This run uses the ASAP7 PDK with modified .lib files. The gates' delay, capacitance and power values were changed, so the results differ from those of the original ASAP7. The other PDK files (.lef, .gds, wire RC) are unchanged.

`src/rtl/io_filter_pkg.sv`:
```
// Shared definitions for io_filter_v2: edge-select encodings, chunk sizing
// and mesh slot numbering for the joined port pairs.
package io_filter_pkg;

    // Per-pin event selection, two bits per pin on edge_mode.
    typedef enum logic [1:0] {
        EDGE_ANY  = 2'b00,
        EDGE_RISE = 2'b01,
        EDGE_FALL = 2'b10,
        EDGE_OFF  = 2'b11
    } edge_mode_e;

    // Number of DATA_WIDTH-wide chunks needed to carry all pins.
    function automatic int ceil_div(input int num, input int den);
        return (num + den - 1) / den;
    endfunction

    // Mesh slot of joined output chunk k (data flows mesh -> pins).
    function automatic int slot_out_chunk(input int io_pins, input int k);
        return io_pins + 2 * k;
    endfunction

    // Mesh slot of joined input chunk k (data flows pins -> mesh).
    function automatic int slot_in_chunk(input int io_pins, input int k);
        return io_pins + 2 * k + 1;
    endfunction

endpackage

```
`src/rtl/io_debounce.sv`:
```
// Per-pin input conditioning: SYNC_STAGES-flop synchroniser, debounce
// counter and registered rise/fall pulses. The exported filt is delayed one
// cycle so that it lines up with the rise/fall pulses.
module io_debounce
    import io_filter_pkg::*;
#(
    parameter int SYNC_STAGES  = 2,
    parameter int DEBOUNCE_LEN = 3
) (
    input  logic clk,
    input  logic rst_n,
    input  logic pin_raw,
    output logic filt,
    output logic rise,
    output logic fall
);

    logic [SYNC_STAGES-1:0] sync_q;
    logic                   s;
    logic                   deb;
    logic                   filt_q;

    assign s    = sync_q[SYNC_STAGES-1];
    assign filt = filt_q;

    // Synchroniser chain for the asynchronous pad input.
    always_ff @(posedge clk) begin
        // NOTE: sequential state uses non-blocking assignments so every flop
        // samples pre-edge values regardless of statement order.
        if (!rst_n) begin
            sync_q <= '0;
        end else begin
            sync_q[0] <= pin_raw;
            for (int i = 1; i < SYNC_STAGES; i++) begin
                sync_q[i] <= sync_q[i-1];
            end
        end
    end

    if (DEBOUNCE_LEN == 0) begin : g_bypass
        assign deb = s;
    end else begin : g_count
        localparam int CW = (DEBOUNCE_LEN > 1) ? $clog2(DEBOUNCE_LEN) : 1;
        logic [CW-1:0] cnt_q;
        logic          deb_q;

        assign deb = deb_q;

        // Accept a new level only after DEBOUNCE_LEN stable cycles.
        always_ff @(posedge clk) begin
            if (!rst_n) begin
                cnt_q <= '0;
                deb_q <= 1'b0;
            end else if (s == deb_q) begin
                cnt_q <= '0;
            end else if (cnt_q == CW'(DEBOUNCE_LEN - 1)) begin
                deb_q <= s;
                cnt_q <= '0;
            end else begin
                cnt_q <= cnt_q + CW'(1);
            end
        end
    end

    // Edge detect on the debounced level; pulses are one cycle wide.
    always_ff @(posedge clk) begin
        if (!rst_n) begin
            filt_q <= 1'b0;
            rise   <= 1'b0;
            fall   <= 1'b0;
        end else begin
            filt_q <= deb;
            rise   <= deb & ~filt_q;
            fall   <= ~deb & filt_q;
        end
    end

endmodule

```
`src/rtl/io_filter_v2.sv`:
```
// Pin/port bridge between the pad ring and mem_mesh. Slots 0..IO_PINS-1 are
// individual pin ports; each chunk k owns an output slot IO_PINS+2k and an
// input slot IO_PINS+2k+1. Optional build macro IO_FILTER_TOGGLE_EN makes an
// individual write with data bit1=1 toggle the pin instead of writing bit0.
module io_filter_v2
    import io_filter_pkg::*;
#(
    parameter int  IO_PINS      = 16,
    parameter int  DATA_WIDTH   = 16,
    parameter int  SYNC_STAGES  = 2,
    parameter int  DEBOUNCE_LEN = 3,
    localparam int CHUNKS       = ceil_div(IO_PINS, DATA_WIDTH),
    localparam int PORTS        = IO_PINS + 2 * CHUNKS
) (
    input  logic                        clk,
    input  logic                        rst_n,
    input  logic [IO_PINS-1:0]          pin_dir,
    input  logic [2*IO_PINS-1:0]        edge_mode,
    input  logic [IO_PINS-1:0]          pin_data_in,
    output logic [IO_PINS-1:0]          pin_data_out,
    output logic [PORTS-1:0]            port_active_in,
    input  logic [PORTS-1:0]            port_active_out,
    output logic [PORTS*DATA_WIDTH-1:0] port_data_in,
    input  logic [PORTS*DATA_WIDTH-1:0] port_data_out
);

    localparam int JW = CHUNKS * DATA_WIDTH;
    localparam int RW = $clog2(JW);

    logic [IO_PINS-1:0] filt, rise, fall, ind_event, ind_wr_bit0;
    logic [IO_PINS-1:0] saved_out, saved_next;
    logic [JW-1:0]      joined_next, joined_last, joined_out, joined_en_bits;
    logic [PORTS-1:0]   active_next;
    logic [RW-1:0]      irank, orank;
    logic               unused_port_bits;

    // Most data bits of the write slots are don't-care (only bit0/bit1 of
    // individual slots and the output-chunk slices carry meaning).
    assign unused_port_bits = ^{port_data_out, port_active_out};

    for (genvar gi = 0; gi < IO_PINS; gi++) begin : g_pin
        edge_mode_e mode;
        assign mode = edge_mode_e'(edge_mode[2*gi +: 2]);

        io_debounce #(
            .SYNC_STAGES (SYNC_STAGES),
            .DEBOUNCE_LEN(DEBOUNCE_LEN)
        ) u_deb (
            .clk    (clk),
            .rst_n  (rst_n),
            .pin_raw(pin_data_in[gi]),
            .filt   (filt[gi]),
            .rise   (rise[gi]),
            .fall   (fall[gi])
        );

        assign ind_event[gi] = !pin_dir[gi] &&
            ((rise[gi] && (mode == EDGE_ANY || mode == EDGE_RISE)) ||
             (fall[gi] && (mode == EDGE_ANY || mode == EDGE_FALL)));
        assign active_next[gi] = ind_event[gi];
        assign ind_wr_bit0[gi] = port_data_out[gi*DATA_WIDTH];
        assign port_data_in[gi*DATA_WIDTH +: DATA_WIDTH] = {DATA_WIDTH{filt[gi]}};
    end

    for (genvar gk = 0; gk < CHUNKS; gk++) begin : g_chunk
        localparam int OS = slot_out_chunk(IO_PINS, gk);
        localparam int IS = slot_in_chunk(IO_PINS, gk);

        assign joined_out[gk*DATA_WIDTH +: DATA_WIDTH]     = port_data_out[OS*DATA_WIDTH +: DATA_WIDTH];
        assign joined_en_bits[gk*DATA_WIDTH +: DATA_WIDTH] = {DATA_WIDTH{port_active_out[OS]}};
        assign port_data_in[OS*DATA_WIDTH +: DATA_WIDTH]   = '0;
        assign port_data_in[IS*DATA_WIDTH +: DATA_WIDTH]   = joined_last[gk*DATA_WIDTH +: DATA_WIDTH];
        assign active_next[OS] = 1'b0;
        assign active_next[IS] = |(joined_next[gk*DATA_WIDTH +: DATA_WIDTH] ^
                                   joined_last[gk*DATA_WIDTH +: DATA_WIDTH]);
    end

    // Compress filtered input pins LSB-first into the joined input vector.
    always_comb begin
        // NOTE: every always_comb output gets a default first so no path
        // leaves it unassigned, which would otherwise infer a latch.
        joined_next = '0;
        irank       = '0;
        for (int i = 0; i < IO_PINS; i++) begin
            if (!pin_dir[i]) begin
                joined_next[irank] = filt[i];
                irank = irank + RW'(1);
            end
        end
    end

`ifdef IO_FILTER_TOGGLE_EN
    logic [IO_PINS-1:0] ind_wr_bit1;
    for (genvar gt = 0; gt < IO_PINS; gt++) begin : g_toggle
        assign ind_wr_bit1[gt] = port_data_out[gt*DATA_WIDTH + 1];
    end
`endif

    // Next pad values: joined writes decompressed onto output pins, then
    // individual writes on top so they win for the same pin.
    always_comb begin
        saved_next = saved_out;
        orank      = '0;
        for (int i = 0; i < IO_PINS; i++) begin
            if (pin_dir[i]) begin
                if (joined_en_bits[orank]) begin
                    saved_next[i] = joined_out[orank];
                end
                orank = orank + RW'(1);
            end
            if (port_active_out[i]) begin
`ifdef IO_FILTER_TOGGLE_EN
                if (ind_wr_bit1[i]) begin
                    saved_next[i] = ~saved_out[i];
                end else begin
                    saved_next[i] = ind_wr_bit0[i];
                end
`else
                saved_next[i] = ind_wr_bit0[i];
`endif
            end
        end
    end

    // Registered pad values, joined-input history and event strobes.
    always_ff @(posedge clk) begin
        if (!rst_n) begin
            saved_out      <= '0;
            joined_last    <= '0;
            port_active_in <= '0;
        end else begin
            saved_out      <= saved_next;
            joined_last    <= joined_next;
            port_active_in <= active_next;
        end
    end

    assign pin_data_out = saved_out;

endmodule
```
`config.mk`:
```
export PLATFORM = asap7
export DESIGN_NAME = io_filter_v2
export DESIGN_NICKNAME = d
export VERILOG_FILES = /design/src/rtl/io_filter_pkg.sv /design/src/rtl/io_debounce.sv /design/src/rtl/io_filter_v2.sv
export SDC_FILE = /design/constraint.sdc
export NUM_CORES = 1
export LEC_CHECK = 0
export ABC_CLOCK_PERIOD_IN_PS = 2460
export CAP_MARGIN = 0
export CELL_PAD_IN_SITES_DETAIL_PLACEMENT = 1
export CELL_PAD_IN_SITES_GLOBAL_PLACEMENT = 2
export CORE_MARGIN = 1
export CORE_UTILIZATION = 37
export CORNER = WC
export DETAILED_ROUTE_END_ITERATION = 8
export DONT_BUFFER_PORTS = 1
export GPL_TIMING_DRIVEN = 0
export PLACE_DENSITY = 0.84
export SYNTH_ARGS = -nofsm -noshare
export SYNTH_HDL_FRONTEND = slang
export SYNTH_SLANG_ARGS = --single-unit
export WC_NLDM_LIB_FILES = /design/modified/asap7sc7p5t_AO_RVT_SS_nldm_211120.lib /design/modified/asap7sc7p5t_INVBUF_RVT_SS_nldm_220122.lib /design/modified/asap7sc7p5t_OA_RVT_SS_nldm_211120.lib /design/modified/asap7sc7p5t_SIMPLE_RVT_SS_nldm_211120.lib /design/modified/asap7sc7p5t_SEQ_RVT_SS_nldm_220123.lib
```
`constraint.sdc`:
```
# times in ps, capacitances in fF
create_clock -name clk -period 2460 [get_ports clk]
set_input_delay 123 -clock clk [delete_from_list [all_inputs] [get_ports clk]]
set_output_delay 123 -clock clk [all_outputs]
set_load 3 [all_outputs]
```
`asap7_excerpts/config.mk`:
```
# Excerpt of asap7/config.mk
# The design's config.mk overrides what is set with ?=.
export DONT_USE_CELLS          = *x1p*_ASAP7* *xp*_ASAP7*
export DONT_USE_CELLS          += SDF* ICG*
export PLACE_DENSITY ?= 0.60
export MIN_ROUTING_LAYER       ?= M2
export MIN_CLK_ROUTING_LAYER   ?= M4
export MAX_ROUTING_LAYER       ?= M7
```
`asap7_excerpts/tech.lef`:
```
# Excerpt of asap7/lef/asap7_tech_1x_201209.lef
LAYER M2
  TYPE ROUTING ;
  DIRECTION HORIZONTAL ;
  WIDTH 0.018 ;
  PITCH 0.045 0.036 ;
END M2
LAYER M3
  TYPE ROUTING ;
  DIRECTION VERTICAL ;
  PITCH 0.036 ;
  WIDTH 0.018 ;
END M3
LAYER M4
  TYPE ROUTING ;
  DIRECTION HORIZONTAL ;
  PITCH 0.048 ;
  WIDTH 0.024 ;
END M4
LAYER M5
  TYPE ROUTING ;
  DIRECTION VERTICAL ;
  PITCH 0.048 ;
  WIDTH 0.024 ;
END M5
LAYER M6
  TYPE ROUTING ;
  DIRECTION HORIZONTAL ;
  PITCH 0.064 ;
  WIDTH 0.032 ;
END M6
LAYER M7
  TYPE ROUTING ;
  DIRECTION VERTICAL ;
  PITCH 0.064 ;
  WIDTH 0.032 ;
  TYPE ROUTING ;
  DIRECTION VERTICAL ;
END M7
# Excerpt of asap7/lef/asap7sc7p5t_28_R_1x_220121a.lef
SITE asap7sc7p5t
  CLASS CORE ;
  SIZE 0.054 BY 0.270 ;
END asap7sc7p5t
```
`asap7_excerpts/setRC.tcl`:
```
# Excerpt of asap7/setRC.tcl
# Resistance in kohm and capacitance in fF, per um of wire. Final timing uses extracted values instead.
set_layer_rc -layer M2 -resistance 4.62311E-02 -capacitance 1.84542E-01
set_layer_rc -layer M3 -resistance 3.63251E-02 -capacitance 1.53955E-01
set_layer_rc -layer M4 -resistance 2.03083E-02 -capacitance 1.89434E-01
set_layer_rc -layer M5 -resistance 1.93005E-02 -capacitance 1.71593E-01
set_layer_rc -layer M6 -resistance 1.18619E-02 -capacitance 1.76146E-01
set_layer_rc -layer M7 -resistance 1.25311E-02 -capacitance 1.47030E-01
set_wire_rc -signal -resistance 3.23151E-02 -capacitance 1.73323E-01
set_wire_rc -clock -resistance 5.13971E-02 -capacitance 1.44549E-01
```
`asap7_excerpts/modified/cells.lib`:
```
/* modified .lib (not the original values) */
/* An excerpt, not the whole library; the values are the modified ones that the flow read. Cells:
   for some kinds of gate, the type with the most instances after synthesis (run 1). It also covers
   part of the worst setup path after layout (run 1). Some of that path's arcs have their delay
   table, with only the index points near the path's slews and loads. Of an arc's conditions, only
   those that set its delay on the path are kept. The other tables are samples, cut to their first
   index points. All files have the units and conditions of the first. Other cells, attributes and
   tables are omitted. */
/* /design/modified/asap7sc7p5t_AO_RVT_SS_nldm_211120.lib (modified) */
library (asap7sc7p5t_AO_RVT_SS_nldm_211120) {
  delay_model : table_lookup;
  capacitive_load_unit (1,ff);
  leakage_power_unit : "1pW";
  time_unit : "1ps";
  voltage_unit : "1V";
  nom_voltage : 0.63;
  lu_table_template (delay_template_7x7_x1) {
    variable_1 : input_net_transition;
    variable_2 : total_output_net_capacitance;
  }
  cell (AO21x1_ASAP7_75t_R) {
    area : 0.08748;
    leakage_power () {
      value : 1228.59;
    }
    pin (Y) {
      direction : output;
      function : "(A1 * A2) + (B)";
      max_capacitance : 46.08;
      timing () {
        related_pin : "A1";
        timing_sense : positive_unate;
        timing_type : combinational;
        cell_rise (delay_template_7x7_x1) {
          index_1 ("5, 10");
          index_2 ("0.72, 1.44, 2.88");
          values ( \
            "26.2475, 31.8328, 42.1231", \
            "27.5907, 33.1793, 43.4681" \
          );
        }
      }
    }
    pin (A1) {
      direction : input;
      capacitance : 0.560812;
    }
    pin (A2) {
      direction : input;
      capacitance : 0.575795;
    }
    pin (B) {
      direction : input;
      capacitance : 0.576764;
    }
  }
}
/* /design/modified/asap7sc7p5t_INVBUF_RVT_SS_nldm_220122.lib (modified) */
library (asap7sc7p5t_INVBUF_RVT_SS_nldm_211120) {
  lu_table_template (delay_template_7x7_x1) {
    variable_1 : input_net_transition;
    variable_2 : total_output_net_capacitance;
  }
  power_lut_template (power_template_7x7_x1) {
    variable_1 : input_transition_time;
    variable_2 : total_output_net_capacitance;
  }
  cell (BUFx2_ASAP7_75t_R) {
    area : 0.0729;
    leakage_power () {
      value : 1018.39;
    }
    pin (Y) {
      direction : output;
      function : "A";
      max_capacitance : 92.16;
      timing () {
        related_pin : "A";
        timing_sense : positive_unate;
        timing_type : combinational;
        cell_fall (delay_template_7x7_x1) {
          index_1 ("5, 10, 20, 40, 80");
          index_2 ("5.76, 11.52");
          values ( \
            "54.3198, 73.8431", \
            "56.545, 76.0882", \
            "61.4347, 81.0124", \
            "70.8943, 90.269", \
            "86.7005, 106.385" \
          );
        }
      }
      internal_power () {
        related_pin : "A";
        rise_power (power_template_7x7_x1) {
          index_1 ("5, 10");
          index_2 ("1.44, 2.88");
          values ( \
            "0.106809, 0.111673", \
            "0.105332, 0.110034" \
          );
        }
      }
    }
    pin (A) {
      direction : input;
      capacitance : 0.450785;
    }
  }
  cell (INVx1_ASAP7_75t_R) {
    area : 0.04374;
    leakage_power () {
      value : 431.366;
    }
    pin (Y) {
      direction : output;
      function : "!A";
      max_capacitance : 46.08;
      timing () {
        related_pin : "A";
        timing_sense : negative_unate;
        timing_type : combinational;
        cell_rise (delay_template_7x7_x1) {
          index_1 ("80, 160");
          index_2 ("2.88, 5.76, 11.52");
          values ( \
            "67.3974, 95.227, 144.886", \
            "90.8747, 129.898, 186.091" \
          );
        }
      }
    }
    pin (A) {
      direction : input;
      capacitance : 0.54404;
    }
  }
}
/* /design/modified/asap7sc7p5t_OA_RVT_SS_nldm_211120.lib (modified) */
library (asap7sc7p5t_OA_RVT_SS_nldm_211120) {
  lu_table_template (delay_template_7x7_x1) {
    variable_1 : input_net_transition;
    variable_2 : total_output_net_capacitance;
  }
  power_lut_template (power_template_7x7_x1) {
    variable_1 : input_transition_time;
    variable_2 : total_output_net_capacitance;
  }
  cell (OA211x2_ASAP7_75t_R) {
    area : 0.11664;
    leakage_power () {
      value : 1750.88;
    }
    pin (Y) {
      direction : output;
      function : "(A1 * B * C) + (A2 * B * C)";
      max_capacitance : 92.16;
      timing () {
        related_pin : "B";
        timing_sense : positive_unate;
        timing_type : combinational;
        when : "(A1 * A2 * C)";
        cell_fall (delay_template_7x7_x1) {
          index_1 ("10, 20, 40, 80");
          index_2 ("1.44, 2.88, 5.76");
          values ( \
            "54.9126, 61.2001, 71.0802", \
            "58.1472, 64.4321, 74.2968", \
            "65.2419, 71.5225, 81.4349", \
            "80.5952, 86.7099, 96.5703" \
          );
        }
      }
      internal_power () {
        related_pin : "C";
        when : "(!A1 * A2 * B)";
        rise_power (power_template_7x7_x1) {
          index_1 ("5, 10");
          index_2 ("1.44, 2.88");
          values ( \
            "0.118247, 0.121346", \
            "0.117691, 0.120799" \
          );
        }
      }
    }
    pin (A1) {
      direction : input;
      capacitance : 0.398216;
    }
    pin (A2) {
      direction : input;
      capacitance : 0.423635;
    }
    pin (B) {
      direction : input;
      capacitance : 0.321149;
    }
    pin (C) {
      direction : input;
      capacitance : 0.330137;
    }
  }
}
/* /design/modified/asap7sc7p5t_SIMPLE_RVT_SS_nldm_211120.lib (modified) */
library (asap7sc7p5t_SIMPLE_RVT_SS_nldm_211120) {
  lu_table_template (delay_template_7x7_x1) {
    variable_1 : input_net_transition;
    variable_2 : total_output_net_capacitance;
  }
  cell (AND2x2_ASAP7_75t_R) {
    area : 0.08748;
    leakage_power () {
      value : 993.722;
    }
    pin (Y) {
      direction : output;
      function : "(A * B)";
      max_capacitance : 92.16;
      timing () {
        related_pin : "A";
        timing_sense : positive_unate;
        timing_type : combinational;
        cell_fall (delay_template_7x7_x1) {
          index_1 ("20, 40, 80");
          index_2 ("5.76, 11.52, 23.04");
          values ( \
            "71.0344, 92.7552, 134.783", \
            "82.0926, 103.793, 145.852", \
            "100.767, 122.523, 164.568" \
          );
        }
      }
    }
    pin (A) {
      direction : input;
      capacitance : 0.56832;
    }
    pin (B) {
      direction : input;
      capacitance : 0.622793;
    }
  }
  cell (FAx1_ASAP7_75t_R) {
    area : 0.20412;
    pin (CON) {
      direction : output;
      function : "(!A * !B) + (!A * !CI) + (!B * !CI)";
      max_capacitance : 46.08;
    }
    pin (SN) {
      direction : output;
      function : "(A * B * !CI) + (A * !B * CI) + (!A * B * CI) + (!A * !B * !CI)";
      max_capacitance : 46.08;
      timing () {
        related_pin : "CON";
        timing_sense : negative_unate;
        timing_type : combinational_fall;
        when : "(A * B * !CI)";
        cell_fall (delay_template_7x7_x1) {
          index_1 ("160, 320");
          index_2 ("0.72, 1.44");
          values ( \
            "50.4474, 64.6083", \
            "67.1284, 86.5956" \
          );
        }
      }
    }
    pin (A) {
      direction : input;
      capacitance : 1.51328;
    }
    pin (B) {
      direction : input;
      capacitance : 1.65579;
    }
    pin (CI) {
      direction : input;
      capacitance : 1.25649;
    }
  }
  cell (MAJx2_ASAP7_75t_R) {
    area : 0.13122;
    leakage_power () {
      value : 1775.83;
    }
    pin (Y) {
      direction : output;
      function : "(A * B) + (A * C) + (B * C)";
      max_capacitance : 92.16;
    }
    pin (A) {
      direction : input;
      capacitance : 0.500292;
    }
    pin (B) {
      direction : input;
      capacitance : 0.941607;
    }
    pin (C) {
      direction : input;
      capacitance : 0.794359;
    }
  }
  cell (NAND2x1_ASAP7_75t_R) {
    area : 0.08748;
    leakage_power () {
      value : 601.741;
    }
    pin (Y) {
      direction : output;
      function : "(!A) + (!B)";
      max_capacitance : 46.08;
    }
    pin (A) {
      direction : input;
      capacitance : 0.850907;
    }
    pin (B) {
      direction : input;
      capacitance : 0.850488;
    }
  }
  cell (NAND3x1_ASAP7_75t_R) {
    area : 0.16038;
    pin (Y) {
      direction : output;
      function : "(!A) + (!B) + (!C)";
      max_capacitance : 46.08;
      timing () {
        related_pin : "C";
        timing_sense : negative_unate;
        timing_type : combinational;
        cell_rise (delay_template_7x7_x1) {
          index_1 ("20, 40, 80");
          index_2 ("0.72, 1.44, 2.88");
          values ( \
            "41.3958, 49.4299, 64.6496", \
            "53.2995, 61.332, 76.7147", \
            "72.8831, 83.1715, 101.034" \
          );
        }
      }
    }
    pin (A) {
      direction : input;
      capacitance : 1.10888;
    }
    pin (B) {
      direction : input;
      capacitance : 1.07742;
    }
    pin (C) {
      direction : input;
      capacitance : 1.02974;
    }
  }
  cell (NOR2x1_ASAP7_75t_R) {
    area : 0.08748;
    leakage_power () {
      value : 1149.65;
    }
    pin (Y) {
      direction : output;
      function : "(!A * !B)";
      max_capacitance : 46.08;
      timing () {
        related_pin : "A";
        timing_sense : negative_unate;
        timing_type : combinational;
        cell_rise (delay_template_7x7_x1) {
          index_1 ("5, 10, 20");
          index_2 ("0.72, 1.44");
          values ( \
            "13.6658, 18.2229", \
            "15.2653, 19.8562", \
            "18.0342, 22.6594" \
          );
        }
      }
    }
    pin (A) {
      direction : input;
      capacitance : 1.10004;
    }
    pin (B) {
      direction : input;
      capacitance : 1.11812;
    }
  }
  cell (OR3x1_ASAP7_75t_R) {
    area : 0.08748;
    leakage_power () {
      value : 672.974;
    }
    pin (Y) {
      direction : output;
      function : "(A) + (B) + (C)";
      max_capacitance : 46.08;
    }
    pin (A) {
      direction : input;
      capacitance : 0.598605;
    }
    pin (B) {
      direction : input;
      capacitance : 0.556884;
    }
    pin (C) {
      direction : input;
      capacitance : 0.557452;
    }
  }
  cell (OR4x1_ASAP7_75t_R) {
    area : 0.10206;
    pin (Y) {
      direction : output;
      function : "(A) + (B) + (C) + (D)";
      max_capacitance : 46.08;
      timing () {
        related_pin : "C";
        timing_sense : positive_unate;
        timing_type : combinational;
        cell_fall (delay_template_7x7_x1) {
          index_1 ("40, 80");
          index_2 ("0.72, 1.44");
          values ( \
            "82.0483, 90.3669", \
            "90.5046, 98.9604" \
          );
        }
      }
    }
    pin (A) {
      direction : input;
      capacitance : 0.603847;
    }
    pin (B) {
      direction : input;
      capacitance : 0.555769;
    }
    pin (C) {
      direction : input;
      capacitance : 0.55138;
    }
    pin (D) {
      direction : input;
      capacitance : 0.572191;
    }
  }
  cell (TIELOx1_ASAP7_75t_R) {
    area : 0.04374;
    leakage_power () {
      value : 1.09042;
    }
    pin (L) {
      direction : output;
      function : "0";
    }
  }
  cell (XNOR2x2_ASAP7_75t_R) {
    area : 0.16038;
    leakage_power () {
      value : 2787.97;
    }
    pin (Y) {
      direction : output;
      function : "(A * B) + (!A * !B)";
      max_capacitance : 92.16;
      timing () {
        related_pin : "B";
        timing_sense : negative_unate;
        timing_type : combinational;
        when : "!A";
        cell_fall (delay_template_7x7_x1) {
          index_1 ("40, 80, 160");
          index_2 ("1.44, 2.88");
          values ( \
            "98.1846, 107.156", \
            "110.549, 119.468", \
            "129.252, 138.177" \
          );
        }
      }
    }
    pin (A) {
      direction : input;
      capacitance : 1.19089;
    }
    pin (B) {
      direction : input;
      capacitance : 1.1336;
    }
  }
}
/* /design/modified/asap7sc7p5t_SEQ_RVT_SS_nldm_220123.lib (modified) */
library (asap7sc7p5t_SEQ_RVT_SS_nldm_220123) {
  lu_table_template (delay_template_7x7) {
    variable_1 : input_net_transition;
    variable_2 : total_output_net_capacitance;
  }
  power_lut_template (passive_power_template_7x1) {
    variable_1 : input_transition_time;
  }
  cell (DFFHQNx1_ASAP7_75t_R) {
    area : 0.2916;
    leakage_power () {
      value : 1322.26;
    }
    pin (QN) {
      direction : output;
      function : "IQN";
      max_capacitance : 46.08;
      timing () {
        related_pin : "CLK";
        timing_sense : non_unate;
        timing_type : rising_edge;
        cell_rise (delay_template_7x7) {
          index_1 ("5, 10, 20");
          index_2 ("0.72, 1.44");
          values ( \
            "88.1837, 97.9644", \
            "90.4966, 100.271", \
            "95.2073, 104.975" \
          );
        }
      }
    }
    pin (CLK) {
      direction : input;
      capacitance : 0.504701;
      internal_power () {
        when : "(!D * !QN)";
        fall_power (passive_power_template_7x1) {
          index_1 ("5, 10, 20");
          values ( \
            "0.34299, 0.341391, 0.338278" \
          );
        }
      }
    }
    pin (D) {
      direction : input;
      capacitance : 0.59294;
    }
    ff (IQN,IQNN) {
      clocked_on : "CLK";
      next_state : "!D";
    }
  }
}
```
# results with the modified .lib
## Word level (Yosys, flattened, before mapping)

Cells that the tools add are included.

| word-level totals | value |
|---|---|
| register bits | 178 |
| input bits | 372 |
| output and inout bits | 322 |
| word-level logic and storage cells | 773 |

| cells by class | value |
|---|---|
| add/sub/neg operators | 44 |
| order comparisons | 45 |
| eq/ne operators | 64 |
| muxes and demuxes | 199 |
| bitwise logic cells | 82 |
| reductions and logical operators | 224 |

Operator list:

| cell | count |
|---|---|
| bitwise mux 16 bit | 15 |
| two-way mux 16 bit | 15 |
| less-than comparator 4 x 5 -> 1 bit, second input constant | 30 |
| binary-select mux 1 bit (select 4 bit) | 30 |
| adder 4 x 1 -> 4 bit, second input constant | 28 |
| two-way mux 4 bit | 28 |
| two-way mux 1 bit | 96 |
| equality test 2 bit, second input constant | 32 |
| AND reduction 2 bit | 32 |
| nonzero test 2 bit | 32 |
| logical AND 1 bit | 63 |
| demux 1 bit (select 4 bit) | 15 |
| greater-or-equal comparator 4 x 1 -> 1 bit, second input constant | 15 |
| NOT 1 bit | 49 |
| logical OR 1 bit | 48 |
| OR reduction 3 bit | 16 |
| adder 2 x 1 -> 2 bit, second input constant | 16 |
| AND 1 bit | 32 |
| equality test 2 x 1 -> 1 bit, second input constant | 16 |
| logical NOT 2 bit | 16 |
| equality test 1 bit | 16 |
| logical NOT 1 bit | 16 |
| OR reduction 16 bit | 1 |
| XOR 16 bit | 1 |

## Longest topological paths before layout

Gate-level depths: netlist (run 1).

| logic depth | value |
|---|---|
| depth in word-level cells | 37 |
| mapped depth | 25 |
| depth with buffers taken out | 19 |

## Modules after synthesis

Synthesis (run 1) repeated with hierarchy kept, for this count alone.

| second synthesis, totals | value |
|---|---|
| cells, all modules | 1983 |
| area total of the unflattened synthesis | 216.207 sq um |

Modules (own cells, without submodules):

| module | instances | cells an instance | area each (sq um) | sequential area each (sq um) |
|---|---|---|---|---|
| io_filter_v2 | 1 | 1551 | 154.621 | 14.288 |
| io_debounce | 16 | 27 | 3.849 | 2.333 |

## Worst setup path after synthesis (run 1)

Ideal clock, no wire load.

| path | value |
|---|---|
| path type | input to register |
| from | in pin_dir[1] |
| to | reg port_active_in[17] |
| library setup time | 12.9 ps |
| arrival | 1829.8 ps |
| required time | 2447.1 ps |
| slack | 617.3 ps |
| stages on the path | 22 |
| path buffers | 4 |
| cell sequence | BUFx6f > XNOR2x2 > XNOR2x2 > XNOR2x1 > BUFx3 > OR3x1 > AND2x2 > INVx1 > BUFx2 > FAx1 > BUFx2 > OR3x1 > OR3x1 > AND2x2 > AND2x2 > AND3x2 > OR5x1 > NAND3x1 > XNOR2x2 > OR5x1 > OR5x1 > OA31x2 |

| between the ends | value |
|---|---|
| longest elaborated chain between the ends | 35 |

Ends and longest elaborated chain:

| what | line | RTL |
|---|---|---|
| from (decl) | io_filter_v2.sv:17 | `input logic [IO_PINS-1:0] pin_dir,` |
| two-way mux 4 bit | io_filter_v2.sv:85 | `if (!pin_dir[i]) begin` |
| adder 4 x 1 -> 4 bit, or another cell as far along | io_filter_v2.sv:87 | `irank = irank + RW'(1);` |
| two-way mux 4 bit / logical AND 1 bit (equally long branches) | io_filter_v2.sv:85, io_filter_v2.sv:86 |  |
| adder 4 x 1 -> 4 bit, or another cell as far along | io_filter_v2.sv:87 |  |
| two-way mux 4 bit, or another cell as far along | io_filter_v2.sv:85 |  |
| adder 4 x 1 -> 4 bit, or another cell as far along | io_filter_v2.sv:87 |  |
| two-way mux 4 bit, or another cell as far along | io_filter_v2.sv:85 |  |
| adder 4 x 1 -> 4 bit, or another cell as far along | io_filter_v2.sv:87 |  |
| [... 19 more ...] | - |  |
| less-than comparator 4 x 5 -> 1 bit (implied by the code), or another cell as far along | io_filter_v2.sv:86 | `joined_next[irank] = filt[i];` |
| logical AND 1 bit (implied by the code), or another cell as far along | io_filter_v2.sv:86 |  |
| two-way mux 1 bit (implied by the code) / bitwise mux 16 bit (equally long branches) | io_filter_v2.sv:86 |  |
| demux 1 bit (select 4 bit) / two-way mux 16 bit (equally long branches) | io_filter_v2.sv:86, io_filter_v2.sv:85 |  |
| bitwise mux 16 bit | io_filter_v2.sv:86 |  |
| two-way mux 16 bit (*) | io_filter_v2.sv:85 |  |
| XOR 16 bit (*) | io_filter_v2.sv:74 | `assign active_next[IS] = \|(joined_next[gk*DATA_WIDTH +: DATA_WIDTH] ^` |
| OR reduction 16 bit (*) | io_filter_v2.sv:74 |  |
| to (signal assigned) | io_filter_v2.sv:134 | `port_active_in <= active_next;` |
| to (decl) | io_filter_v2.sv:21 | `output logic [PORTS-1:0] port_active_in,` |

Mark *: on every way between the ends. The rest lies on a longest branch, timed or not.
A chain may end at the register's enable or synchronous reset.

## Worst setup path in the final report (run 1)

| path | value |
|---|---|
| from | in pin_dir[3] |
| to | reg port_active_in[17] |

| between the ends | value |
|---|---|
| longest elaborated chain between the ends | 31 |

Ends and longest elaborated chain:

| what | line |
|---|---|
| two-way mux 4 bit | io_filter_v2.sv:85 |
| adder 4 x 1 -> 4 bit, or another cell as far along | io_filter_v2.sv:87 |
| two-way mux 4 bit / logical AND 1 bit (equally long branches) | io_filter_v2.sv:85, io_filter_v2.sv:86 |
| adder 4 x 1 -> 4 bit, or another cell as far along | io_filter_v2.sv:87 |
| two-way mux 4 bit, or another cell as far along | io_filter_v2.sv:85 |
| adder 4 x 1 -> 4 bit, or another cell as far along | io_filter_v2.sv:87 |
| two-way mux 4 bit, or another cell as far along | io_filter_v2.sv:85 |
| adder 4 x 1 -> 4 bit, or another cell as far along | io_filter_v2.sv:87 |
| [... 15 more ...] | - |
| less-than comparator 4 x 5 -> 1 bit (implied by the code), or another cell as far along | io_filter_v2.sv:86 |
| logical AND 1 bit (implied by the code), or another cell as far along | io_filter_v2.sv:86 |
| two-way mux 1 bit (implied by the code) / bitwise mux 16 bit (equally long branches) | io_filter_v2.sv:86 |
| demux 1 bit (select 4 bit) / two-way mux 16 bit (equally long branches) | io_filter_v2.sv:86, io_filter_v2.sv:85 |
| bitwise mux 16 bit | io_filter_v2.sv:86 |
| two-way mux 16 bit (*) | io_filter_v2.sv:85 |
| XOR 16 bit (*) | io_filter_v2.sv:74 |
| OR reduction 16 bit (*) | io_filter_v2.sv:74 |

Marks and branches as above.

## Cells and area after synthesis (run 1), for the excerpt's cell types

Instances and area:

| cell type | count | total area (sq um) |
|---|---|---|
| BUFx2 | 380 | 27.702 |
| DFFHQNx1 | 177 | 51.613 |
| INVx1 | 159 | 6.955 |
| AND2x2 | 126 | 11.022 |
| OR3x1 | 116 | 10.148 |
| OA211x2 | 110 | 12.830 |
| NAND2x1 | 104 | 9.098 |
| AO21x1 | 83 | 7.261 |
| OR4x1 | 51 | 5.205 |
| XNOR2x2 | 49 | 7.859 |
| NOR2x1 | 48 | 4.199 |
| MAJx2 | 8 | 1.050 |
| NAND3x1 | 4 | 0.642 |
| FAx1 | 1 | 0.204 |
| TIELOx1 | 1 | 0.044 |
| types not in the excerpt (34) | 491 | 60.988 |
| all cells | 1908 | 216.819 |

## Cell delays on the worst setup path of the routed design (run 1)

Extracted parasitics: loads include the wires, and delays are computed at the effective capacitance, not at the whole load.

| start of the path | value |
|---|---|
| path type | input to register |
| input arrival | 123.0 ps |

Arcs:

| cell type | timing arc | edges | input wire delay (ps) | input transition (ps) | load capacitance (fF) | cell delay (ps) |
|---|---|---|---|---|---|---|
| BUFx2 | A -> Y | fall -> fall | 0.2 | 0.7 | 7.47 | 57.8 |
| OR4x1 | C -> Y | fall -> fall | 0.8 | 62.2 | 0.46 | 83.7 |
| OA211x2 | B -> Y | fall -> fall | 0.0 | 26.2 | 1.27 | 59.5 |
| BUFx2 | A -> Y | fall -> fall | 0.3 | 23.4 | 7.59 | 68.8 |
| NAND2x1 | A -> Y | fall -> rise | 1.1 | 63.2 | 1.75 | 67.0 |
| BUFx2 | A -> Y | rise -> rise | 0.1 | 99.9 | 7.70 | 96.3 |
| OR3x1 | B -> Y | rise -> rise | 1.6 | 86.3 | 0.65 | 51.9 |
| AND2x2 | B -> Y | rise -> rise | 0.0 | 21.7 | 7.07 | 79.2 |
| INVx1 | A -> Y | rise -> fall | 0.6 | 88.6 | 2.31 | 55.1 |
| BUFx2 | A -> Y | fall -> fall | 0.1 | 60.6 | 8.65 | 88.4 |
| FAx1 | A -> CON | fall -> rise | 1.1 | 71.6 | 5.26 | 125.0 |
| FAx1 | CON -> SN | rise -> fall | 0.0 | 216.5 | 1.15 | 65.9 |
| INVx1 | A -> Y | fall -> rise | 0.1 | 81.3 | 5.03 | 88.4 |
| XNOR2x2 | A -> Y | rise -> fall | 0.7 | 121.0 | 0.67 | 119.3 |
| OR3x1 | C -> Y | fall -> fall | 0.1 | 27.1 | 3.84 | 88.5 |
| AND2x2 | A -> Y | fall -> fall | 0.6 | 69.5 | 6.94 | 99.7 |
| AND3x2 | A -> Y | fall -> fall | 1.0 | 66.4 | 3.52 | 72.8 |
| OR5x1 | D -> Y | fall -> fall | 0.7 | 40.4 | 1.12 | 105.4 |
| NAND3x1 | C -> Y | fall -> rise | 0.1 | 40.9 | 2.29 | 70.8 |
| XNOR2x2 | B -> Y | rise -> fall | 0.3 | 86.7 | 0.64 | 107.2 |
| OR5x1 | B -> Y | fall -> fall | 0.1 | 25.0 | 0.78 | 89.1 |
| OR5x1 | C -> Y | fall -> fall | 0.1 | 34.6 | 1.15 | 101.4 |
| OA31x2 | A1 -> Y | fall -> fall | 0.2 | 40.5 | 0.63 | 41.4 |

| at the end point | value |
|---|---|
| arrival | 2015.6 ps |
| required time | 2603.9 ps |
| slack | 588.3 ps |

# results with the modified .lib
==> results.py, run 1 <==
metrics = {
    "synthesis": {
        "ys_ff_latch": 177,
        "synth_top_area_cell": "DFFHQNx1",
        "synth_warnings": 1,
        "ys_types": 49,
        "synth.area.top_cells": "DFFHQNx1, BUFx2, OA211x2, AND2x2, OR3x1",
        "synth_top_cells_by_count": "BUFx2, DFFHQNx1, INVx1",
        "syn_inst": 1908,
        "ys_seq_area_share_pct": 23.8,
        "synth_most_common_cell": "BUFx2",
        "syn-cell-area_um2": 217,
        "synthArstFlopShare_pct": 0,
        "synthFlopType": "DFFHQNx1",
        "avgSynthCellArea_um2": 0.114,
        "synth_top_cell_area_share_pct": 23.8,
    },
    "sta": {
        "clock.fmax_ghz": 0.534,
        "skew_ps": 17.1,
        "fin_setup_tns_ps": 0,
        "drv_slew": 0,
        "setup_viol_count_final": 0,
        "period_share_pct": 76.1,
        "holdWs_ps": 7.56,
        "hold_viol_final": 0,
        "fin_crit_ps": 1872,
        "worstMarginPinSlew_ps": 283,
        "max_slew_margin_pct": 11.5,
        "rsz0062_at_grt": "no",
    },
    "floorplan": {
        "die_area_um2": 687,
        "initial_utilization_pct": 37.4,
        "core_um2": 580,
        "die_h_um": 26.2,
        "die_x_um": 26.2,
        "io_pins": 694,
        "row_count": 89,
    },
    "finish": {
        "drive_gt1_share_pct": 46.9,
        "syn2layout_area_growth_pct": 10.9,
        "diodes": 0,
        "final_net_count": 2413,
    },
    "power": {
        "power_density_mw_per_mm2": 1210,
        "leakagePower_nw": 1890,
        "totalPowerFinal_mw": 0.290,
        "vdd_ir_drop_max_v": 0.000567,
    },
    "route": {
        "wl_m2_mm": 2.43,
        "drc": 0,
        "wl_m4_um": 638,
        "drtAntennaViolNets": 0,
        "drtIter0Drc": 358,
        "drtPass1Iterations": 4,
        "vias": 17800,
        "wl_per_cell_um": 2.97,
        "drt-total-wl_mm": 6.64,
        "wl_m3_mm": 3.20,
        "viasPerCell": 7.97,
    },
    "worst_setup_path": {
        "crit_fanout": 10,
        "worst_setup_path_end_kind": "flop",
        "arrival_ps": 2016,
        "required_ps": 2604,
        "startpoint_type": "input port",
        "critPathKind": "input port to flop",
    },
    "run_status": {
        "status": "complete, no violations",
    },
    "global_routing": {
        "grt_use_total_pct": 11.3,
        "grt_remaining_overflow": 0,
        "grt_pass1_wl_mm": 9.52,
        "grt_start_max_net_pins": 23,
        "grt_pass1_vias": 16500,
    },
    "worst_hold_path": {
        "hold_class": "input port to flop",
    },
    "place": {
        "portBuffers": 0,
        "gp_congestion": 0.612,
        "dpl.hpwl_mm": 5.32,
    },
    "clocking": {
        "root_buffer": "BUFx8",
        "cts.path.max_buffers": 2,
        "htreeDepth": 4,
        "cts_buffers": 17,
        "cts_tree": "built",
        "clk_latency_ps": 167,
        "cts.reportedPaths.clkPinSlew_ps": 34,
        "cts_sinks": 177,
        "cts_setup_buffers": 0,
    },
    "run": {
        "maxCapViolCount": 0,
    },
}
[path summary, 6_finish.rpt]
| check | from | to | slack (ps) | cells after the start |
|---|---|---|---|---|
| worst max register to register | g_pin[5].u_deb.filt | port_active_in[17] | 1383 | 13 |
| worst min-delay path | edge_mode[10] | port_active_in[5] | 8 | 3 |
| worst max-delay path | pin_dir[3] | port_active_in[17] | 588 | 22 |
| worst min register to register | g_pin[0].u_deb.sync_q[0] | g_pin[0].u_deb.sync_q[1] | 83 | 1 |
[registers in the layout, summed over array words and instances (netlist names)]
| signal | cells |
|---|---|
| pin_data_out | 16 |
| port_active_in | 17 |
| g_pin.u_deb.filt | 16 |
| g_pin.u_deb.sync_q | 32 |
| g_pin.u_deb.g_count.cnt_q | 32 |
| g_pin.u_deb.deb | 16 |
| g_pin.u_deb.rise | 16 |
| joined_last | 16 |
| g_pin.u_deb.fall | 16 |
[power breakdown]
part           switching (mW)  total [mW]  internal, mW
logic                  0.0955       0.160        0.0631
registers             0.00128      0.0546        0.0532
clock network          0.0402      0.0755        0.0351
[area by class of cell]
class                   instances  area (um^2)
repair buffers                 97         7.14
multi-input cells            1166          128
flip-flops and latches        177         51.6
fillers                      3739          340
inverters                     160         7.09
well taps                     178         5.19
clock inverters                15         5.26
plain buffers                 404         30.3
clock buffers                  17         5.31
tie cells                      17        0.744
[stage by stage]
step           instance area (um^2)  cells  util [%]  setup WS, ps
2_1_floorplan                   218   1924         -           617
5_1_grt                         240   2231      41.5           540
6_report                        240   2231      41.5           588
4_1_cts                         239   2211      41.2           609
3_5_place_dp                    223   2102      38.4           445
3_3_place_gp                    223   2102      38.4           450
[cell usage in the layout, fill, tap and decap left out, types with 16 or more instances in the layout]
| cell type | Yosys | final |
|---|---|---|
| AND2x2 | 126 | 126 |
| AND3x1 | 94 | 94 |
| AND4x1 | 64 | 64 |
| AO211x2 | 27 | 27 |
| AO21x1 | 83 | 83 |
| AOI21x1 | 38 | 38 |
| BUFx16f | 0 | 16 |
| BUFx2 | 380 | 476 |
| DFFHQNx1 | 177 | 177 |
| INVx1 | 159 | 158 |
| NAND2x1 | 104 | 104 |
| NOR2x1 | 48 | 48 |
| OA211x2 | 110 | 110 |
| OA21x2 | 29 | 29 |
| OAI21x1 | 27 | 27 |
| OAI22x1 | 18 | 18 |
| OR2x2 | 23 | 23 |
| OR3x1 | 116 | 116 |
| OR4x1 | 51 | 51 |
| OR5x1 | 21 | 21 |
| TIELOx1 | 1 | 17 |
| XNOR2x2 | 49 | 49 |
| XOR2x2 | 23 | 23 |
[critical path, cell delays in order]
cell and delay (ps):
BUFx2 58, OR4x1 84, OA211x2 60, BUFx2 69
NAND2x1 67, BUFx2 96, OR3x1 52, AND2x2 79
INVx1 55, BUFx2 88, FAx1 191, INVx1 88
XNOR2x2 119, OR3x1 89, AND2x2 100, AND3x2 73
OR5x1 105, NAND3x1 71, XNOR2x2 107, OR5x1 89
OR5x1 101, OA31x2 41
[metal layers]
metal	vias to the layer above	track usage [%]	share of wire, %
M1	6630	-	-
M2	9626	23.7	37
M3	1193	22.8	48
M4	336	4.27	9.6
M5	2	4.30	5.5
M6	0	0	0
M7	-	0	0
[cell families after synthesis]
| family | count (synthesis) | share of synthesized area, % |
|---|---|---|
| compound gates | 398 | 23.2 |
| xor+xnor | 81 | 6.05 |
| fa+ha+maj | 9 | 0.578 |
| buf+inv | 564 | 17.2 |
| flops | 177 | 23.8 |
| other cells | 1 | 0.0202 |
| simple gates | 678 | 29.1 |
[what timing repair did]
item | 4_1_cts | 5_1_grt
hold buffers | 77 | 19
gates resized for setup | 0 | 0
hold endpoints to repair | 40 | 18
Power figures use the tool's default switching activity.
==> run 2: changes to the inputs <==
--- a/config.mk
+++ b/config.mk
@@ -5,17 +5,17 @@
 export SDC_FILE = /design/constraint.sdc
 export NUM_CORES = 1
 export LEC_CHECK = 0
-export ABC_CLOCK_PERIOD_IN_PS = 2460
+export ABC_CLOCK_PERIOD_IN_PS = 1630
 export CAP_MARGIN = 0
 export CELL_PAD_IN_SITES_DETAIL_PLACEMENT = 1
 export CELL_PAD_IN_SITES_GLOBAL_PLACEMENT = 2
 export CORE_MARGIN = 1
-export CORE_UTILIZATION = 37
+export CORE_UTILIZATION = 34
 export CORNER = WC
 export DETAILED_ROUTE_END_ITERATION = 8
 export DONT_BUFFER_PORTS = 1
 export GPL_TIMING_DRIVEN = 0
-export PLACE_DENSITY = 0.84
+export PLACE_DENSITY = 0.81
 export SYNTH_ARGS = -nofsm -noshare
 export SYNTH_HDL_FRONTEND = slang
 export SYNTH_SLANG_ARGS = --single-unit
==> constraint.sdc (replaced) <==
# times in ps, capacitances in fF
create_clock -name clk -period 1630 [get_ports clk]
set_input_delay 81.5 -clock clk [delete_from_list [all_inputs] [get_ports clk]]
set_output_delay 81.5 -clock clk [all_outputs]
set_load 3 [all_outputs]
# results with the modified .lib
==> results.py, run 2 (same netlist as run 1, synthesis figures left out) <==
metrics = {
    "clocking": {
        "root_buffer": "BUFx8",
        "cts_buffers": 17,
        "cts.reportedPaths.clkPinSlew_ps": 32,
        "htreeDepth": 4,
        "clk_latency_ps": 162,
        "cts_sinks": 177,
        "cts_tree": "built",
        "cts.path.max_buffers": 2,
    },
    "worst_setup_path": {
        "crit_fanout": 10,
        "critPathKind": "input port to flop",
        "required_ps": 1775,
        "startpoint_type": "input port",
        "arrival_ps": 1748,
        "reg2reg_depth": 13,
        "worst_setup_path_end_kind": "flop",
    },
    "route": {
        "drt-total-wl_mm": 7.02,
        "vias": 18500,
        "wl_per_cell_um": 2.99,
        "drc": 0,
        "wl_m2_mm": 2.59,
        "wl_m3_mm": 3.31,
        "wl_m4_um": 839,
        "drtPass1Iterations": 5,
        "drtIter0Drc": 375,
        "drtAntennaViolNets": 0,
        "viasPerCell": 7.87,
    },
    "sta": {
        "worstMarginPinSlew_ps": 307,
        "skew_ps": 15.6,
        "setup_viol_count_final": 0,
        "fin_crit_ps": 1603,
        "rsz0062_at_grt": "no",
        "period_share_pct": 98.3,
        "fin_setup_tns_ps": 0,
        "drv_slew": 0,
        "holdWs_ps": 6.81,
        "clock.fmax_ghz": 0.624,
        "max_slew_margin_pct": 4.13,
        "hold_viol_final": 0,
    },
    "finish": {
        "final_cell_mix": "BUFx2, DFFHQNx1, INVx1",
        "final_net_count": 2473,
        "nFillCells": 4006,
        "finish.utilization_pct": 38.8,
        "diodes": 0,
        "drive_gt1_share_pct": 48.6,
        "layout_commonest_cell": "BUFx2",
        "top_regs": "g_pin.u_deb.g_count.cnt_q: 32 flops, g_pin.u_deb.sync_q: 32 flops, port_active_in: 17 flops",
        "syn2layout_area_growth_pct": 13.3,
    },
    "floorplan": {
        "io_pins": 694,
        "row_count": 93,
        "die_area_um2": 743,
        "die_h_um": 27.3,
        "core_um2": 633,
        "die_x_um": 27.3,
        "initial_utilization_pct": 34.2,
    },
    "global_routing": {
        "grt_pass1_wl_mm": 9.95,
        "grt_pass1_vias": 17000,
        "grt_start_max_net_pins": 23,
        "grt_remaining_overflow": 0,
        "grt_use_total_pct": 10.8,
    },
    "place": {
        "gp_congestion": 0.622,
        "dpl.hpwl_mm": 5.57,
        "portBuffers": 0,
    },
    "run_status": {
        "status": "complete, no violations",
    },
    "power": {
        "power_density_mw_per_mm2": 1790,
        "vdd_ir_drop_max_v": 0.000977,
        "leakagePower_nw": 1950,
    },
    "worst_hold_path": {
        "hold_depth": 4,
        "hold_class": "input port to flop",
    },
    "run": {
        "maxCapViolCount": 0,
    },
}
run 2: cell count changes in the layout (fill, tap and decap cells not counted), sizes merged:
cell / delta
BUF: +61
CKINVDC: -8
INV: +7
run 2: layout make-up:
cell class / instances / area, um^2 / share of cell area (%)
multi-input cells: 1166 / 128 / 52.2
flip-flops and latches: 177 / 51.6 / 21.0
plain buffers: 403 / 30.5 / 12.4
repair buffers: 158 / 11.9 / 4.85
inverters: 160 / 7.12 / 2.90
well taps: 233 / 6.79 / 2.77
clock buffers: 18 / 5.51 / 2.24
clock inverters: 14 / 3.32 / 1.35
tie cells: 17 / 0.744 / 0.303
run 2: worst paths after layout:
| path | from | to | slack, ps |
|---|---|---|---|
| max | pin_dir[3] | port_active_in[17] | 27 |
| min | edge_mode[28] | port_active_in[14] | 7 |
| max reg2reg | g_pin[5].u_deb.filt | port_active_in[17] | 568 |
| min reg2reg | g_pin[8].u_deb.sync_q[0] | g_pin[8].u_deb.sync_q[1] | 83 |
run 2: power by group:
group,switching (mW),internal [mW],leakage [nW]
sequential,0.00191,0.0803,193
combinational,0.149,0.0989,1660
clock,0.0559,0.0526,94.6
total,0.207,0.232,1950
run 2: stage by stage:
stage / power [mW] / cell area [um^2] / setup slack, ps / cells
2_1_floorplan: 0.289 / 218 / -110 / 1924
3_3_place_gp: 0.324 / 225 / -261 / 2157
3_5_place_dp: 0.325 / 225 / -263 / 2157
4_1_cts: 0.436 / 244 / 4.71 / 2324
5_1_grt: 0.454 / 246 / 1.67 / 2346
6_report: 0.441 / 246 / 27.0 / 2346
run 2: critical path, stage by stage:
cell     delay (ps)
XOR2x2           96
XNOR2x1          74
BUFx6f           60
XNOR2x2          98
MAJx2            61
XNOR2x2          80
OR3x1            69
BUFx6f           52
INVx6            26
FAx1            105
INVx1            81
XNOR2x2         111
OR3x1            89
AND2x4           88
AND3x4           75
OR5x1            90
NAND3x1          72
XNOR2x2         111
OR5x1            88
OR5x1            92
OA31x2           41
run 2: repair_timing:
action / in CTS / in global routing
hold buffers: 129 / 11
endpoints found under the setup margin: 1 / 1
hold endpoints to repair: 48 / 10
gates cloned: 0 / 0
setup buffers: 6 / 8
resized for setup: 4 / 5
pin swaps: 4 / 7
run 2: metal layers:
layer | global-route usage [%] | share of wire (%)
M7 | 0 | 0
M6 | 0 | 0
M5 | 2.56 | 4.0
M4 | 4.40 | 12
M3 | 21.7 | 47
M2 | 24.0 | 37
==> run 3: changes to the inputs <==
--- a/config.mk
+++ b/config.mk
@@ -15,7 +15,7 @@
 export DETAILED_ROUTE_END_ITERATION = 8
 export DONT_BUFFER_PORTS = 1
 export GPL_TIMING_DRIVEN = 0
-export PLACE_DENSITY = 0.81
+export PLACE_DENSITY = 0.86
 export SYNTH_ARGS = -nofsm -noshare
 export SYNTH_HDL_FRONTEND = slang
 export SYNTH_SLANG_ARGS = --single-unit
# results with the modified .lib
==> results.py, run 3 (same netlist as run 1, synthesis figures left out) <==
metrics = {
    "route": {
        "drtIter0Drc": 456,
        "drtAntennaViolNets": 0,
        "drtPass1Iterations": 4,
        "viasPerCell": 7.85,
        "vias": 18400,
        "drt-total-wl_mm": 7.02,
        "drc": 0,
        "wl_per_cell_um": 2.99,
    },
    "place": {
        "dpl.hpwl_mm": 5.54,
        "place_area_um2": 225,
        "portBuffers": 0,
        "gp_congestion": 0.622,
        "place_ws_ps": -263,
    },
    "sta": {
        "max_slew_margin_pct": 10.4,
        "hold_viol_final": 1,
        "period_share_pct": 97.9,
        "worstMarginPinSlew_ps": 287,
        "clock.fmax_ghz": 0.627,
        "setup_viol_count_final": 0,
        "skew_ps": 15.4,
        "rsz0062_at_grt": "no",
        "drv_slew": 0,
        "fin_crit_ps": 1596,
        "holdWs_ps": -0.828,
        "fin_ws_ps": 34.2,
    },
    "floorplan": {
        "core_um2": 633,
        "die_h_um": 27.3,
        "die_area_um2": 743,
        "io_pins": 694,
        "die_x_um": 27.3,
        "initial_utilization_pct": 34.2,
        "row_count": 93,
    },
    "worst_setup_path": {
        "startpoint_type": "input port",
        "critPathKind": "input port to flop",
        "crit_fanout": 10,
        "required_ps": 1778,
        "rr_startpoint": "g_pin[5].u_deb.filt",
        "arrival_ps": 1744,
        "startpoint": "pin_dir[4]",
        "worst_setup_path_end_kind": "flop",
    },
    "finish": {
        "stdcell_area_um2": 247,
        "drive_gt1_share_pct": 48.6,
        "syn2layout_area_growth_pct": 13.8,
        "final_cell_mix": "BUFx2, DFFHQNx1, INVx1",
        "diodes": 0,
        "final_net_count": 2473,
        "nFillCells": 3964,
        "top_regs": "g_pin.u_deb.g_count.cnt_q: 32 flops, g_pin.u_deb.sync_q: 32 flops, port_active_in: 17 flops",
        "layout_commonest_cell": "BUFx2",
    },
    "power": {
        "leakagePower_nw": 1950,
        "vdd_ir_drop_max_v": 0.000880,
        "power_density_mw_per_mm2": 1800,
    },
    "run_status": {
        "violations": "hold timing",
        "status": "finished with violations",
    },
    "clocking": {
        "clk_latency_ps": 164,
        "cts_buffers": 17,
        "cts.path.max_buffers": 2,
        "cts.reportedPaths.clkPinSlew_ps": 34,
        "htreeDepth": 4,
        "cts_tree": "built",
        "root_buffer": "BUFx8",
        "cts_sinks": 177,
    },
    "global_routing": {
        "top_usage_layer": "M2",
        "grt_use_total_pct": 10.9,
        "grt_pass1_vias": 17000,
        "gr-usage-m3_pct": 21.8,
        "grt_remaining_overflow": 0,
        "grt_pass1_wl_mm": 10.0,
        "grt_util_m2_pct": 24.1,
        "m4_usage_pct": 4.54,
        "grt_start_max_net_pins": 23,
    },
    "run": {
        "maxCapViolCount": 0,
    },
    "worst_hold_path": {
        "hp-start": "pin_dir[15]",
        "hold_class": "input port to flop",
    },
}
==> run 3: worst paths after layout <==
| path | end | slack [ps] | cells past startpoint |
|---|---|---|---|
| worst max-delay path | port_active_in[17] | 34 | 22 |
| worst min-delay path | port_active_in[15] | -0.8 | 3 |
| worst max register to register | port_active_in[17] | 606 | 13 |
| worst min register to register | g_pin[10].u_deb.sync_q[1] | 80 | 1 |
==> run 3: where the power goes <==
| group | switching (mW) | total [mW] | leakage, nW | internal (mW) |
|---|---|---|---|---|
| Combinational | 0.148 | 0.248 | 1660 | 0.0984 |
| Clock | 0.0602 | 0.113 | 98.3 | 0.0527 |
| Sequential | 0.00192 | 0.0823 | 193 | 0.0802 |
==> run 3: repair_timing <==
item / in CTS / in global routing
hold buffers: 141 / 3
setup buffers: 5 / 2
setup endpoints to repair: 1 / 1
endpoints found under the hold margin: 48 / 3
gates resized for setup: 2 / 5
pin swaps: 4 / 2
==> run 3: layout make-up <==
| type | count | area [um^2] | share of cell area [%] |
|---|---|---|---|
| clock inverters | 15 | 4.72 | 1.91 |
| tie cells | 17 | 0.744 | 0.301 |
| multi-input cells | 1166 | 128 | 51.9 |
| flip-flops and latches | 177 | 51.6 | 20.9 |
| clock buffers | 17 | 5.31 | 2.15 |
| well taps | 233 | 6.79 | 2.75 |
| inverters | 160 | 7.12 | 2.88 |
| plain buffers | 404 | 30.6 | 12.4 |
| repair buffers | 157 | 11.9 | 4.81 |
==> run 3: worst max-delay path, stage by stage <==
cell and delay, ps:
BUFx3 53, OR4x1 86, OA211x2 61, BUFx2 71
NAND2x2 58, BUFx6f 69, OR3x1 44, AND2x4 64
INVx2 31, BUFx3 66, FAx1 116, INVx1 80
XNOR2x2 112, OR3x1 93, AND2x4 85, AND3x4 76
OR5x1 91, NAND3x1 61, XNOR2x2 110, OR5x1 86
OR5x1 95, OA31x2 41
==> run 3: through the flow <==
step | TNS [ps] | total power, mW | utilization (%) | cells
global placement | -1014 | 0.322 | 35.5 | 2157
finish | 0 | 0.443 | 39.0 | 2346
floorplan | -110 | 0.289 | - | 1924
global route | 0 | 0.457 | 39.0 | 2346
detailed placement | -1157 | 0.324 | 35.5 | 2159
CTS | 0 | 0.440 | 38.8 | 2337
==> run 3: layer usage <==
layer	wire, um	part of all wire (%)
M2	2560	36
M3	3280	47
M4	873	12
M5	308	4.4
M6	0	0
M7	0	0
